### src/rtl/mt_pkg.sv
// Shared definitions for the multi-slave MT drive-status bank.
package mt_pkg;

  localparam int NDRV_MAX = 8;

  // DS image bit positions, MSB first
  localparam int dsATA  = 15;
  localparam int dsERR  = 14;
  localparam int dsPIP  = 13;
  localparam int dsMOL  = 12;
  localparam int dsWRL  = 11;
  localparam int dsEOT  = 10;
  localparam int dsDPR  = 8;
  localparam int dsDRY  = 7;
  localparam int dsSSC  = 6;
  localparam int dsPES  = 5;
  localparam int dsSDWN = 4;
  localparam int dsIDB  = 3;
  localparam int dsTM   = 2;
  localparam int dsBOT  = 1;
  localparam int dsSLA  = 0;

  // Raw status bundle of one slave transport
  typedef struct packed {
    logic pip;
    logic mol;
    logic wrl;
    logic eot;
    logic dpr;
    logic dry;
    logic pes;
    logic idb;
    logic sdwn;
    logic tm;
    logic bot;
  } mt_stat_t;

  // Slave-select width, never narrower than one bit
  function automatic int sel_width(input int n);
    return (n > 1) ? $clog2(n) : 1;
  endfunction

endpackage

### src/rtl/mt_ds_bank_if.sv
// Register-file side of the DS bank: slave select, AS write-1-to-clear, read images.
interface mt_ds_bank_if #(parameter int NDRV = 8);
  localparam int SELW = mt_pkg::sel_width(NDRV);

  logic [SELW-1:0] mtSEL;
  logic            asWR;
  logic [NDRV-1:0] asDATA;
  logic [15:0]     mtDS;
  logic [NDRV-1:0] mtAS;
  logic            mtIRQ;

  modport master (output mtSEL, output asWR, output asDATA,
                  input mtDS, input mtAS, input mtIRQ);
  modport slave  (input mtSEL, input asWR, input asDATA,
                  output mtDS, output mtAS, output mtIRQ);
endinterface

### src/rtl/mt_ds_slave.sv
// Per-slave flag latches and unselected DS image (SSC is filled in by the bank).
module mt_ds_slave
  import mt_pkg::*;
#(
  parameter int ERW = 16
) (
  input  logic           clk,
  input  logic           rst,
  input  logic           clr,
  input  logic           ata_pulse,
  input  mt_stat_t       stat,
  input  logic [ERW-1:0] err_word,
  output logic           ata,
  output logic           sla,
  output logic [15:0]    ds_img
);

  logic last_err_q, last_err_d;
  logic last_mol_q, last_mol_d;
  logic ata_lat_q, ata_lat_d;
  logic sla_lat_q, sla_lat_d;
  logic err_nz;
  logic err_set, sla_set, ata_set;

  // Edge detection and latch next-state; a set always beats a same-cycle clear
  always_comb begin
    err_nz     = |err_word;
    err_set    = err_nz & ~last_err_q;
    sla_set    = stat.mol & ~last_mol_q;
    ata_set    = ata_pulse | err_set | sla_set;
    last_err_d = err_nz;
    last_mol_d = stat.mol;
    ata_lat_d  = ata_set ? 1'b1 : (clr ? 1'b0 : ata_lat_q);
    sla_lat_d  = sla_set ? 1'b1 : (clr ? 1'b0 : sla_lat_q);
  end

  // Flag registers, cleared asynchronously by reset
  always_ff @(posedge clk or negedge rst) begin
    if (!rst) begin
      last_err_q <= 1'b0;
      last_mol_q <= 1'b0;
      ata_lat_q  <= 1'b0;
      sla_lat_q  <= 1'b0;
    end else begin
      last_err_q <= last_err_d;
      last_mol_q <= last_mol_d;
      ata_lat_q  <= ata_lat_d;
      sla_lat_q  <= sla_lat_d;
    end
  end

  assign ata = ata_lat_q;
  assign sla = sla_lat_q;

  // DS image from latches and live status; bits 9 and SSC stay zero here
  always_comb begin
    ds_img         = '0;
    ds_img[dsATA]  = ata_lat_q;
    ds_img[dsERR]  = err_nz;
    ds_img[dsPIP]  = stat.pip;
    ds_img[dsMOL]  = stat.mol;
    ds_img[dsWRL]  = stat.wrl;
    ds_img[dsEOT]  = stat.eot;
    ds_img[dsDPR]  = stat.dpr;
    ds_img[dsDRY]  = stat.dry;
    ds_img[dsPES]  = stat.pes;
    ds_img[dsSDWN] = stat.sdwn;
    ds_img[dsIDB]  = stat.idb;
    ds_img[dsTM]   = stat.tm;
    ds_img[dsBOT]  = stat.bot;
    ds_img[dsSLA]  = sla_lat_q;
  end

endmodule

### src/rtl/mt_ds_bank.sv
// Drive-status bank for NDRV slave transports: DS mux, attention summary, interrupt.
module mt_ds_bank
  import mt_pkg::*;
#(
  parameter int NDRV = 8,
  parameter int ERW  = 16
) (
  input  logic                clk,
  input  logic                rst,
  input  logic                mtINIT,
  input  logic [NDRV-1:0]     mtATA,
  input  logic [NDRV-1:0]     mtPIP,
  input  logic [NDRV-1:0]     mtMOL,
  input  logic [NDRV-1:0]     mtWRL,
  input  logic [NDRV-1:0]     mtEOT,
  input  logic [NDRV-1:0]     mtDPR,
  input  logic [NDRV-1:0]     mtDRY,
  input  logic [NDRV-1:0]     mtPES,
  input  logic [NDRV-1:0]     mtIDB,
  input  logic [NDRV-1:0]     mtSDWN,
  input  logic [NDRV-1:0]     mtTM,
  input  logic [NDRV-1:0]     mtBOT,
  input  logic [NDRV*ERW-1:0] mtER,
  mt_ds_bank_if.slave         bus
);

  localparam int SELW = sel_width(NDRV);
  localparam int NSLV = (NDRV > NDRV_MAX) ? NDRV_MAX : NDRV;

  logic [NDRV-1:0] ata_vec;
  logic [NDRV-1:0] sla_vec;
  logic [15:0]     ds_img [NDRV];
  logic [15:0]     ds_sel;
  logic            ssc;

  for (genvar n = 0; n < NSLV; n++) begin : g_slave
    mt_stat_t stat;
    logic     clr;

    assign stat = {mtPIP[n], mtMOL[n], mtWRL[n], mtEOT[n], mtDPR[n], mtDRY[n],
                   mtPES[n], mtIDB[n], mtSDWN[n], mtTM[n], mtBOT[n]};
    assign clr  = mtINIT | (bus.asWR & bus.asDATA[n]);

    mt_ds_slave #(.ERW(ERW)) u_slave (
      .clk       (clk),
      .rst       (rst),
      .clr       (clr),
      .ata_pulse (mtATA[n]),
      .stat      (stat),
      .err_word  (mtER[n*ERW +: ERW]),
      .ata       (ata_vec[n]),
      .sla       (sla_vec[n]),
      .ds_img    (ds_img[n])
    );
  end

  assign ssc = |sla_vec;

  // Select the addressed slave's image; a nonexistent slave reads as all zero
  always_comb begin
    ds_sel = '0;
    for (int i = 0; i < NSLV; i++) begin
      if (bus.mtSEL == SELW'(i)) begin
        ds_sel        = ds_img[i];
        ds_sel[dsSSC] = ssc;
      end
    end
  end

  assign bus.mtDS  = ds_sel;
  assign bus.mtAS  = ata_vec;
  assign bus.mtIRQ = |ata_vec;

endmodule

### src/flat_wrapper.sv
// flat-port wrapper written by rule: the top's interface ports become plain ports
module mt_ds_bank_flat import mt_pkg::*;
#(
  parameter int NDRV = 8,
  parameter int ERW  = 16
)
  (clk, rst, mtINIT, mtATA, mtPIP, mtMOL, mtWRL, mtEOT, mtDPR, mtDRY, mtPES, mtIDB, mtSDWN, mtTM, mtBOT, mtER, bus_mtSEL, bus_asWR, bus_asDATA, bus_mtDS, bus_mtAS, bus_mtIRQ);
  mt_ds_bank_if #(.NDRV(NDRV)) bus_i ();
  input  logic clk;
  input  logic rst;
  input  logic mtINIT;
  input  logic [NDRV-1:0] mtATA;
  input  logic [NDRV-1:0] mtPIP;
  input  logic [NDRV-1:0] mtMOL;
  input  logic [NDRV-1:0] mtWRL;
  input  logic [NDRV-1:0] mtEOT;
  input  logic [NDRV-1:0] mtDPR;
  input  logic [NDRV-1:0] mtDRY;
  input  logic [NDRV-1:0] mtPES;
  input  logic [NDRV-1:0] mtIDB;
  input  logic [NDRV-1:0] mtSDWN;
  input  logic [NDRV-1:0] mtTM;
  input  logic [NDRV-1:0] mtBOT;
  input  logic [NDRV*ERW-1:0] mtER;
  input wire logic [$bits(bus_i.mtSEL)-1:0] bus_mtSEL;
  input wire logic [$bits(bus_i.asWR)-1:0] bus_asWR;
  input wire logic [$bits(bus_i.asDATA)-1:0] bus_asDATA;
  output wire logic [$bits(bus_i.mtDS)-1:0] bus_mtDS;
  output wire logic [$bits(bus_i.mtAS)-1:0] bus_mtAS;
  output wire logic [$bits(bus_i.mtIRQ)-1:0] bus_mtIRQ;
  assign bus_i.mtSEL = bus_mtSEL;
  assign bus_i.asWR = bus_asWR;
  assign bus_i.asDATA = bus_asDATA;
  assign bus_mtDS = bus_i.mtDS;
  assign bus_mtAS = bus_i.mtAS;
  assign bus_mtIRQ = bus_i.mtIRQ;
  mt_ds_bank #(.NDRV(NDRV), .ERW(ERW)) u_core (.clk(clk), .rst(rst), .mtINIT(mtINIT), .mtATA(mtATA), .mtPIP(mtPIP), .mtMOL(mtMOL), .mtWRL(mtWRL), .mtEOT(mtEOT), .mtDPR(mtDPR), .mtDRY(mtDRY), .mtPES(mtPES), .mtIDB(mtIDB), .mtSDWN(mtSDWN), .mtTM(mtTM), .mtBOT(mtBOT), .mtER(mtER), .bus(bus_i));
endmodule
### config.mk
export PLATFORM = asap7
export DESIGN_NAME = mt_ds_bank_flat
export DESIGN_NICKNAME = d
export VERILOG_FILES = /design/src/rtl/mt_pkg.sv /design/src/rtl/mt_ds_bank_if.sv /design/src/rtl/mt_ds_slave.sv /design/src/rtl/mt_ds_bank.sv /design/src/flat_wrapper.sv
export SDC_FILE = /design/constraint.sdc
export NUM_CORES = 1
export LEC_CHECK = 0
export BUFFER_PORTS_ARGS = -buffer_cell BUFx3_ASAP7_75t_R
export CELL_PAD_IN_SITES_DETAIL_PLACEMENT = 0
export CELL_PAD_IN_SITES_GLOBAL_PLACEMENT = 1
export CORE_UTILIZATION = 28
export CORNER = TC
export CTS_CLUSTER_DIAMETER = 25
export DETAILED_ROUTE_END_ITERATION = 7
export PLACE_DENSITY = 0.87
export SLEW_MARGIN = 20
export SYNTH_ARGS = -nofsm -noshare
export SYNTH_HDL_FRONTEND = slang
export SYNTH_SLANG_ARGS = --single-unit
### constraint.sdc
# times in ps, capacitances in fF
create_clock -name clk -period 480 [get_ports clk]
set_input_delay 120 -clock clk [delete_from_list [all_inputs] [get_ports clk]]
set_output_delay 120 -clock clk [all_outputs]
set_load 1 [all_outputs]
==> results by group, run 1 <==
Status
  • Status: completed

Yosys
  • Cells after synthesis: 240
  • Ys Warns: 1
  • Post-Syn Area per Cell: 0.140 µm²
  • Synth Register Bits: 32
  • Async S/R FF share, synth: 100%
  • Post-synth top flop: DFFASRHQNx1
  • Post-synthesis cell area: 33.6 µm²
  • Seq/Total Area, Yosys: 36.1%
  • Synth cell types: 28

Route
  • Average wire per standard cell: 2.37 µm
  • Antenna Nets Post-Route: 0
  • Routed wire length: 1.43 mm
  • M4 WL: 216 µm
  • Post-route DRC: 0
  • DR iter-0 viols: 81
  • DR WL M3: 625 µm
  • Wire length on M2: 431 µm
  • Via density: 6.80
  • DR pass1 iterations: 4
  • Vias: 4110

Timing
  • Fin crit share: 93.9%
  • Fmax: 2220 MHz
  • Hold WS: 61.7 ps
  • Post-Route Setup TNS: 0 ps
  • Clock Skew: 2.67 ps
  • RSZ-0062 raised after global routing: no
  • Crit path time final: 450 ps
  • Endpoints failing hold: 0
  • Worst slew pin tran: 114 ps
  • Slew Limit Fails: 0
  • Worst slew margin: 64.4%
  • Final setup vio count: 0

Floorplan
  • Die Span Y: 13.0 µm
  • Core box area: 118 µm²
  • Die Wd: 13.0 µm
  • I/O pins: 264
  • Die Area: 168 µm²
  • FP Rows: 40
  • Initial Utilization: 28.6%

Setup path
  • Critical path fanouts, max: 14
  • Setup crit start kind: input port
  • Critical Path RT: 360 ps
  • Crit. End Element: output pin
  • WS Path Type: input port to output pin
  • WP data arrival: 331 ps

CTS
  • Clk buf depth: 2
  • Worst-path clk slew: 19 ps
  • Root Buffer: BUFx4
  • CTS Buf Count: 5
  • CTS tree: done
  • H-Tree Depth: 2
  • Hold_buf cts: 0
  • TritonCTS Sinks: 32
  • Setup Buffers After CTS: 0
  • CTS resizes: 0
  • Worst-Skew Late Latency: 54 ps

GRT
  • Number of global-route vias before repair: 4369
  • Pin count of the biggest net entering global routing: 33
  • Total congestion overflow: 0
  • First-pass GRT wire length: 2.12 mm
  • Total track usage: 10.1%

Placed design
  • Placed instance count: 597
  • DPL Wire Length: 1.27 mm
  • Port Buffer Count: 262
  • GPL Wtd Cong: 0.603
  • Placed Area: 58.8 µm²

Worst hold path
  • Worst hold-check path type: register to register

Pwr
  • Worst vdd ir: 1.76 mV
  • Total chip power: 0.000217 W
  • Leakage Power: 49.4 nW
  • Pwr dens: 3630 nW/µm²

Run
  • Max-cap violations: 0

Finish
  • Share of layout cells above drive strength 1: 56.5%
  • Post-route insts no fill: 604
  • Diode count: 0
  • P&R area growth vs syn: 77.3%
  • Fin area: 59.6 µm²
  • Nets: 763
==> where the power goes <==
group,switching (W),internal [W],leakage (nW)
logic,0.0000315,0.0000599,42.4
clock network,0.0000249,0.0000295,0.972
registers,0.00000223,0.0000687,6.01
total,0.0000586,0.000158,49.4
==> flip-flops by register name, summed over array words and instances (netlist names) <==
name	cells
u_core.g_slave.u_slave.ata	8
u_core.g_slave.u_slave.last_err_q	8
u_core.g_slave.u_slave.last_mol_q	8
u_core.g_slave.u_slave.sla	8
==> critical path, stage by stage <==
cell and delay, ps:
BUFx3 22, BUFx3 28, AND3x1 52, AO32x1 49, OR4x1 38, BUFx3 19
==> per-stage QoR <==
step	setup WS, ps	util, %
finish	29.5	50.6
global route	22.8	50.6
CTS	30.7	50.6
detailed placement	30.6	50.0
global placement	33.9	50.0
floorplan	82.0	-
==> cell usage after synthesis, types with 2 or more instances <==
cell type    count  area, µm²
OR2x2            4      0.350
OR5x1           12       1.40
AO21x1          10      0.875
OR4x1           28       2.86
AND4x1           3      0.306
AOI22x1          2      0.292
AND2x2           3      0.262
BUFx2           20       1.46
AO32x1          26       3.03
AND5x1           2      0.233
DFFASRHQNx1     32       12.1
AO221x1          8       1.17
OAI21x1          4      0.467
BUFx6f           5      0.729
AOI21x1          9       1.05
AND3x1           5      0.437
INVx1           21      0.919
AO222x2          7       1.22
AO22x1          21       2.76
OR3x1           10      0.875
==> final cells by class <==
class                   instances  area [µm²]
repair buffers                271        23.7
multi-input cells             159        18.2
inverters                      22       0.991
fillers                       641        58.2
flip-flops and latches         32        12.1
clock buffers                   7       0.787
tie cells                      33        1.44
well taps                      80        2.33
==> kinds of logic (layout without fill, tap and decap cells) <==
| kind of cell | Yosys count | in the layout | synth area share, % |
|---|---|---|---|
| AND/OR/NAND/NOR | 71 | 71 | 21.6 |
| flip-flops | 32 | 32 | 36.1 |
| other | 2 | 33 | 0.260 |
| AO/OA/AOI/OAI | 88 | 88 | 32.6 |
| buffers and inverters | 47 | 300 | 9.45 |
==> routing by layer <==
layer  GRT usage, %  vias to the layer above  share of wire (%)
M4             5.62                      153                 15
M7                0                        -                  0
M2             19.3                     1995                 30
M3             19.0                      437                 44
M6                0                        0                  0
M1                -                     1525                  -
M5             6.25                        0                 11
==> placed cells by master, fill, tap and decap left out, drive strengths merged <==
master / count
OA211: 1
OR3: 10
AOI21: 9
DFFASRHQN: 32
TIEHI: 32
AND5: 2
AO222: 7
OR2: 4
NAND3: 1
AO221: 8
AND3: 5
AND4: 3
AOI22: 2
AO32: 26
INV: 22
AND2: 4
BUF: 278
AO21: 10
NOR2: 2
OR5: 12
OAI21: 4
OR4: 28
AO22: 21
TIELO: 1
==> path summary, 6_finish.rpt <==
| check | startpoint | to | slack, ps | cells after the start |
|---|---|---|---|---|
| worst max-delay path | bus_mtSEL[0] | bus_mtDS[3] | 30 | 6 |
| worst min-delay path | u_core.g_slave[2].u_slave.last_err_q | u_core.g_slave[2].u_slave.ata | 62 | 1 |
| worst max register to register | u_core.g_slave[1].u_slave.ata | u_core.g_slave[1].u_slave.ata | 331 | 3 |
| worst min register to register | u_core.g_slave[2].u_slave.last_err_q | u_core.g_slave[2].u_slave.ata | 62 | 1 |
| max in group asynchronous | rst | u_core.g_slave[0].u_slave.ata | 377 | 1 |
| min in group asynchronous | rst | u_core.g_slave[7].u_slave.sla | 71 | 1 |
(Power assumes the default switching activity.)
==> run 2: changes to the inputs <==
--- a/config.mk
+++ b/config.mk
@@ -5,14 +5,15 @@
 export SDC_FILE = /design/constraint.sdc
 export NUM_CORES = 1
 export LEC_CHECK = 0
+export ABC_AREA = 1
 export BUFFER_PORTS_ARGS = -buffer_cell BUFx3_ASAP7_75t_R
 export CELL_PAD_IN_SITES_DETAIL_PLACEMENT = 0
 export CELL_PAD_IN_SITES_GLOBAL_PLACEMENT = 1
-export CORE_UTILIZATION = 28
+export CORE_UTILIZATION = 33
 export CORNER = TC
 export CTS_CLUSTER_DIAMETER = 25
 export DETAILED_ROUTE_END_ITERATION = 7
-export PLACE_DENSITY = 0.87
+export PLACE_DENSITY = 0.9
 export SLEW_MARGIN = 20
 export SYNTH_ARGS = -nofsm -noshare
 export SYNTH_HDL_FRONTEND = slang
==> results by group, run 2 <==
Floorplan
  • Initial Utilization: 34.0%
  • Die Area: 194 µm²
  • Die Wd: 13.9 µm
  • Core box area: 138 µm²
  • I/O pins: 264
  • Die Span Y: 13.9 µm
  • FP Rows: 43

Yosys
  • Cells after synthesis: 414
  • Yosys top cell area share: 25.8%
  • Ys Warns: 1
  • Post-Syn Area per Cell: 0.113 µm²
  • Async S/R FF share, synth: 100%
  • Seq/Total Area, Yosys: 25.8%
  • Synth top cells by count: NAND2x1, NOR2x1, AND2x2, DFFASRHQNx1, INVx1
  • Top-count cell post-synth: NAND2x1
  • Synth Register Bits: 32
  • Post-synthesis cell area: 46.9 µm²
  • Post-synth top flop: DFFASRHQNx1
  • Largest cells by area after synthesis: DFFASRHQNx1, NAND2x1, NOR2x1
  • Synth cell types: 25
  • Leading area contributor after synthesis: DFFASRHQNx1

Route
  • DR pass1 iterations: 3
  • Routed wire length: 1.52 mm
  • Average wire per standard cell: 1.93 µm
  • DR iter-0 viols: 73
  • Wire length on M2: 499 µm
  • M4 WL: 232 µm
  • Vias: 4750
  • DR WL M3: 623 µm
  • Via density: 6.04
  • Antenna Nets Post-Route: 0
  • Top Metal Used: M5
  • Post-route DRC: 0

CTS
  • Setup Buffers After CTS: 0
  • Worst-path clk slew: 20 ps
  • CTS Buf Count: 5
  • Worst-Skew Late Latency: 54 ps
  • H-Tree Depth: 2
  • CTS resizes: 0
  • CTS tree: done
  • Root Buffer: BUFx4
  • TritonCTS Sinks: 32
  • Hold_buf cts: 0
  • Clk buf depth: 2

GRT
  • Number of global-route vias before repair: 4866
  • Total congestion overflow: 0
  • Pin count of the biggest net entering global routing: 33
  • First-pass GRT wire length: 2.30 mm
  • Total track usage: 9.28%

Setup path
  • Crit. End Element: output pin
  • WP depth: 8
  • Setup crit start kind: input port
  • R2R Setup Slk: 328 ps
  • Worst R2R Path Depth: 3
  • WP data arrival: 322 ps
  • CP Cell Sequence: BUFx3, INVx4, AND3x1, BUFx3, NAND2x1, AND4x1, NAND2x1, BUFx3
  • Critical path fanouts, max: 10
  • Slowest CP cell: AND3x1
  • Worst R2R End: u_core.g_slave[7].u_slave.ata
  • Worst Path Buf+Inv: 4
  • Critical Path RT: 360 ps
  • WS Path Type: input port to output pin
  • Reg-to-reg startpoint: u_core.g_slave[7].u_slave.ata
  • Top cell by count, worst path: BUFx3
  • Crit path largest cell delay: 47 ps
  • Delay-heaviest family, CP: buffers and inverters

Pwr
  • Comb pwr share: 43.7%
  • Leakage Power: 62.4 nW
  • Power share of the clock group: 27.8%
  • Worst vdd ir: 1.18 mV
  • Pwr dens: 3440 nW/µm²
  • Int Pwr: 0.000176 W
  • Sw power: 0.0000752 W
  • Seq pwr share: 28.5%
  • Sw frac: 30.0%

Timing
  • Slew Limit Fails: 0
  • Worst slew pin tran: 105 ps
  • Final setup vio count: 0
  • Fin crit share: 92.1%
  • Crit path time final: 442 ps
  • Hold WS: 61.7 ps
  • Endpoints failing hold: 0
  • Post-Route Setup TNS: 0 ps
  • RSZ-0062 raised after global routing: no
  • Fmax: 2260 MHz
  • Worst slew margin: 67.3%
  • Clock Skew: 2.35 ps

Finish
  • Most frequent cells in the layout: BUFx3, NAND2x1, NOR2x1
  • Diode count: 0
  • Nets: 938
  • Share of layout cells above drive strength 1: 45.3%
  • Commonest non-fill, non-tap cell in the layout: BUFx3
  • Fillers: 785
  • P&R area growth vs syn: 55.3%

Worst hold path
  • Worst Hold Depth: 1
  • Hold path startpoint: u_core.g_slave[7].u_slave.last_err_q
  • Worst Hold Endpoint: u_core.g_slave[7].u_slave.ata
  • Worst hold-check path type: register to register

Status
  • Status: completed

Placed design
  • DPL Wire Length: 1.34 mm
  • Port Buffer Count: 262
  • GPL Wtd Cong: 0.608

Run
  • Max-cap violations: 0
## run 2: kinds of logic after synthesis
kind of cell	synth area share, %
simple gates	54.3
buf+inv	8.91
other cells	0.186
compound gates	10.7
flops	25.8
## run 2: area by class of cell
cell class	count	area, µm²	area share, %
multi-input cells	323	30.5	41.9
repair buffers	269	23.5	32.3
tie cells	33	1.44	1.98
flip-flops and latches	32	12.1	16.6
clock buffers	8	1.09	1.50
well taps	86	2.51	3.44
inverters	35	1.66	2.28
## run 2: power by group through the flow
stage | sequential [W] | clock [W] | combinational (W)
after CTS | 0.0000714 | 0.0000703 | 0.000110
after global placement | 0.0000732 | 0 | 0.000108
after detailed placement | 0.0000732 | 0 | 0.000110
after floorplan | 0.0000727 | 0 | 0.0000466
final | 0.0000715 | 0.0000699 | 0.000110
after global routing | 0.0000716 | 0.0000723 | 0.000114
## run 2: through the flow
step / utilization [%] / total power (W) / setup WS [ps] / instances / cell area [µm²]
3_5_place_dp: 52.1 / 0.000183 / 43.1 / 778 / 71.8
5_1_grt: 52.9 / 0.000258 / 33.0 / 786 / 72.9
2_1_floorplan: - / 0.000119 / 95.3 / 445 / 48.3
3_3_place_gp: 52.1 / 0.000182 / 48.2 / 778 / 71.8
4_1_cts: 52.9 / 0.000252 / 42.3 / 786 / 72.9
6_report: 52.9 / 0.000251 / 37.8 / 786 / 72.9
## run 2: metal layers
metal	vias up	GRT usage [%]
M2	2290	19.1
M6	0	0
M7	-	0
M1	1864	-
M4	133	4.39
M5	0	5.57
M3	463	17.0
## run 2: worst max path at each step
stage	to	slack, ps	start
global route	bus_mtDS[3]	33	bus_mtSEL[1]
floorplan	bus_mtDS[14]	95	bus_mtSEL[0]
CTS	bus_mtDS[3]	42	bus_mtSEL[1]
detailed placement	bus_mtDS[3]	43	bus_mtSEL[1]
global placement	bus_mtDS[3]	48	bus_mtSEL[1]
finish	bus_mtDS[3]	38	bus_mtSEL[1]
==> run 3: changes to the inputs <==
--- a/config.mk
+++ b/config.mk
@@ -7,13 +7,16 @@
 export LEC_CHECK = 0
 export ABC_AREA = 1
 export BUFFER_PORTS_ARGS = -buffer_cell BUFx3_ASAP7_75t_R
+export CAP_MARGIN = 20
 export CELL_PAD_IN_SITES_DETAIL_PLACEMENT = 0
 export CELL_PAD_IN_SITES_GLOBAL_PLACEMENT = 1
 export CORE_UTILIZATION = 33
 export CORNER = TC
 export CTS_CLUSTER_DIAMETER = 25
 export DETAILED_ROUTE_END_ITERATION = 7
+export GPL_TIMING_DRIVEN = 0
 export PLACE_DENSITY = 0.9
+export RECOVER_POWER = 25
 export SLEW_MARGIN = 20
 export SYNTH_ARGS = -nofsm -noshare
 export SYNTH_HDL_FRONTEND = slang
==> results by group, run 3 (same netlist as run 2, synthesis figures left out) <==
Floorplan
  • Initial Utilization: 34.0%
  • Die Span Y: 13.9 µm
  • I/O pins: 264
  • Core box area: 138 µm²
  • FP Rows: 43
  • Die Wd: 13.9 µm
  • Die Area: 194 µm²

Setup path
  • Critical path fanouts, max: 10
  • Crit. End Element: output pin
  • CP endpoint: bus_mtDS[2]
  • Worst Path Buf+Inv: 4
  • WP depth: 8
  • Crit path largest cell delay: 36 ps
  • Worst R2R End: u_core.g_slave[7].u_slave.ata
  • R2R Setup Slk: 325 ps
  • Reg-to-reg startpoint: u_core.g_slave[7].u_slave.ata
  • WS Path Type: input port to output pin
  • WP data arrival: 312 ps
  • Delay-heaviest family, CP: simple AND/OR/NAND/NOR gates
  • Worst R2R Path Depth: 3
  • CP Launch Point: bus_mtSEL[2]
  • CP Cell Sequence: BUFx3, INVx4, AND3x1, BUFx6f, NAND2x1, AND4x1, NAND2x1, BUFx3
  • Setup crit start kind: input port
  • Slowest CP cell: AND3x1
  • Critical Path RT: 360 ps

Run
  • Max-cap violations: 0

Finish
  • Share of layout cells above drive strength 1: 46.2%
  • Fillers: 797
  • Commonest non-fill, non-tap cell in the layout: BUFx3
  • Nets: 950
  • Util after Layout: 53.8%
  • Most frequent cells in the layout: BUFx3, NAND2x1, NOR2x1
  • Diode count: 0
  • P&R area growth vs syn: 58.1%

Pwr
  • Pwr dens: 3240 nW/µm²
  • Seq pwr share: 29.8%
  • Leakage Power: 64.8 nW
  • Comb pwr share: 47.0%
  • Power share of the clock group: 23.2%
  • Worst vdd ir: 1.46 mV
  • Sw frac: 31.3%
  • Sw power: 0.0000751 W
  • Int Pwr: 0.000165 W

Placed design
  • Port Buffer Count: 259
  • GPL Wtd Cong: 0.637
  • DPL Wire Length: 1.35 mm

Timing
  • Slew Limit Fails: 0
  • Worst slew margin: 54.9%
  • Post-Route Setup TNS: 0 ps
  • Crit path time final: 432 ps
  • Fmax: 2320 MHz
  • Fin crit share: 89.9%
  • Worst slew pin tran: 144 ps
  • RSZ-0062 raised after global routing: no
  • Endpoints failing hold: 0
  • Final setup vio count: 0
  • Clock Skew: 3.16 ps

Route
  • Antenna Nets Post-Route: 0
  • Routed wire length: 1.53 mm
  • DR pass1 iterations: 4
  • Vias: 4789
  • Post-route DRC: 0
  • Average wire per standard cell: 1.92 µm
  • DR iter-0 viols: 147
  • Via density: 6.00

CTS
  • CTS tree: done
  • Hold_buf cts: 0
  • Worst-Skew Late Latency: 54 ps
  • Setup Buffers After CTS: 0
  • Clk buf depth: 2
  • Root Buffer: BUFx4
  • H-Tree Depth: 2
  • TritonCTS Sinks: 32
  • Worst-path clk slew: 20 ps
  • CTS resizes: 0
  • CTS Buf Count: 5

Worst hold path
  • Hold path startpoint: u_core.g_slave[5].u_slave.last_err_q
  • Worst hold-check path type: register to register

GRT
  • Pin count of the biggest net entering global routing: 33
  • Total congestion overflow: 0
  • Number of global-route vias before repair: 4887
  • First-pass GRT wire length: 2.35 mm
  • Total track usage: 9.49%

Status
  • Status: completed
==> run 3: worst min-delay path by stage <==
stage          slack (ps)                             to  cells after the start
2_1_floorplan          62  u_core.g_slave[0].u_slave.ata                      1
3_3_place_gp           63  u_core.g_slave[5].u_slave.ata                      1
3_5_place_dp           62  u_core.g_slave[2].u_slave.ata                      1
4_1_cts                60  u_core.g_slave[5].u_slave.ata                      1
5_1_grt                61  u_core.g_slave[5].u_slave.ata                      1
6_report               58  u_core.g_slave[5].u_slave.ata                      1
==> run 3: area by class of cell <==
type	instances	area, µm²	share of cell area, %
sequential	32	12.1	16.3
clock buffer	8	0.831	1.12
inverter	35	1.66	2.24
tie	33	1.44	1.94
timing repair buffer	259	22.6	30.4
buffer	22	2.52	3.40
multi-input combinational	323	30.5	41.2
tap	86	2.51	3.38
==> run 3: through the flow <==
stage | power [W] | cells | area (µm²) | hold slack, ps | setup slack (ps)
final | 0.000240 | 798 | 74.2 | 58.4 | 48.4
after global routing | 0.000248 | 798 | 74.2 | 60.9 | 39.5
after CTS | 0.000242 | 798 | 74.3 | 59.6 | 48.1
after detailed placement | 0.000187 | 790 | 73.5 | 62.3 | 48.9
after global placement | 0.000186 | 790 | 73.5 | 62.6 | 49.2
after floorplan | 0.000119 | 445 | 48.3 | 61.7 | 95.3
==> run 3: metal layers <==
metal	vias to the layer above	wire, µm	GRT usage (%)
M1	1888	-	-
M2	2341	504	19.0
M3	437	638	17.7
M4	123	232	4.99
M5	0	154	5.31
M6	0	0	0
M7	-	0	0
==> run 3: worst register-to-register path: cells and delay by family (launching register included) <==
family / cells / stage delay (ps)
DFF: 1 / 67
buffers and inverters: 1 / 26
AOI/OAI and AO/OA: 2 / 48
==> run 3: power by group through the flow <==
| stage | sequential, W | combinational, W | clock (W) |
|---|---|---|---|
| 3_3_place_gp | 0.0000731 | 0.000112 | 0 |
| 4_1_cts | 0.0000715 | 0.000114 | 0.0000562 |
| 3_5_place_dp | 0.0000732 | 0.000113 | 0 |
| 6_report | 0.0000715 | 0.000113 | 0.0000557 |
| 5_1_grt | 0.0000717 | 0.000118 | 0.0000585 |
| 2_1_floorplan | 0.0000727 | 0.0000466 | 0 |
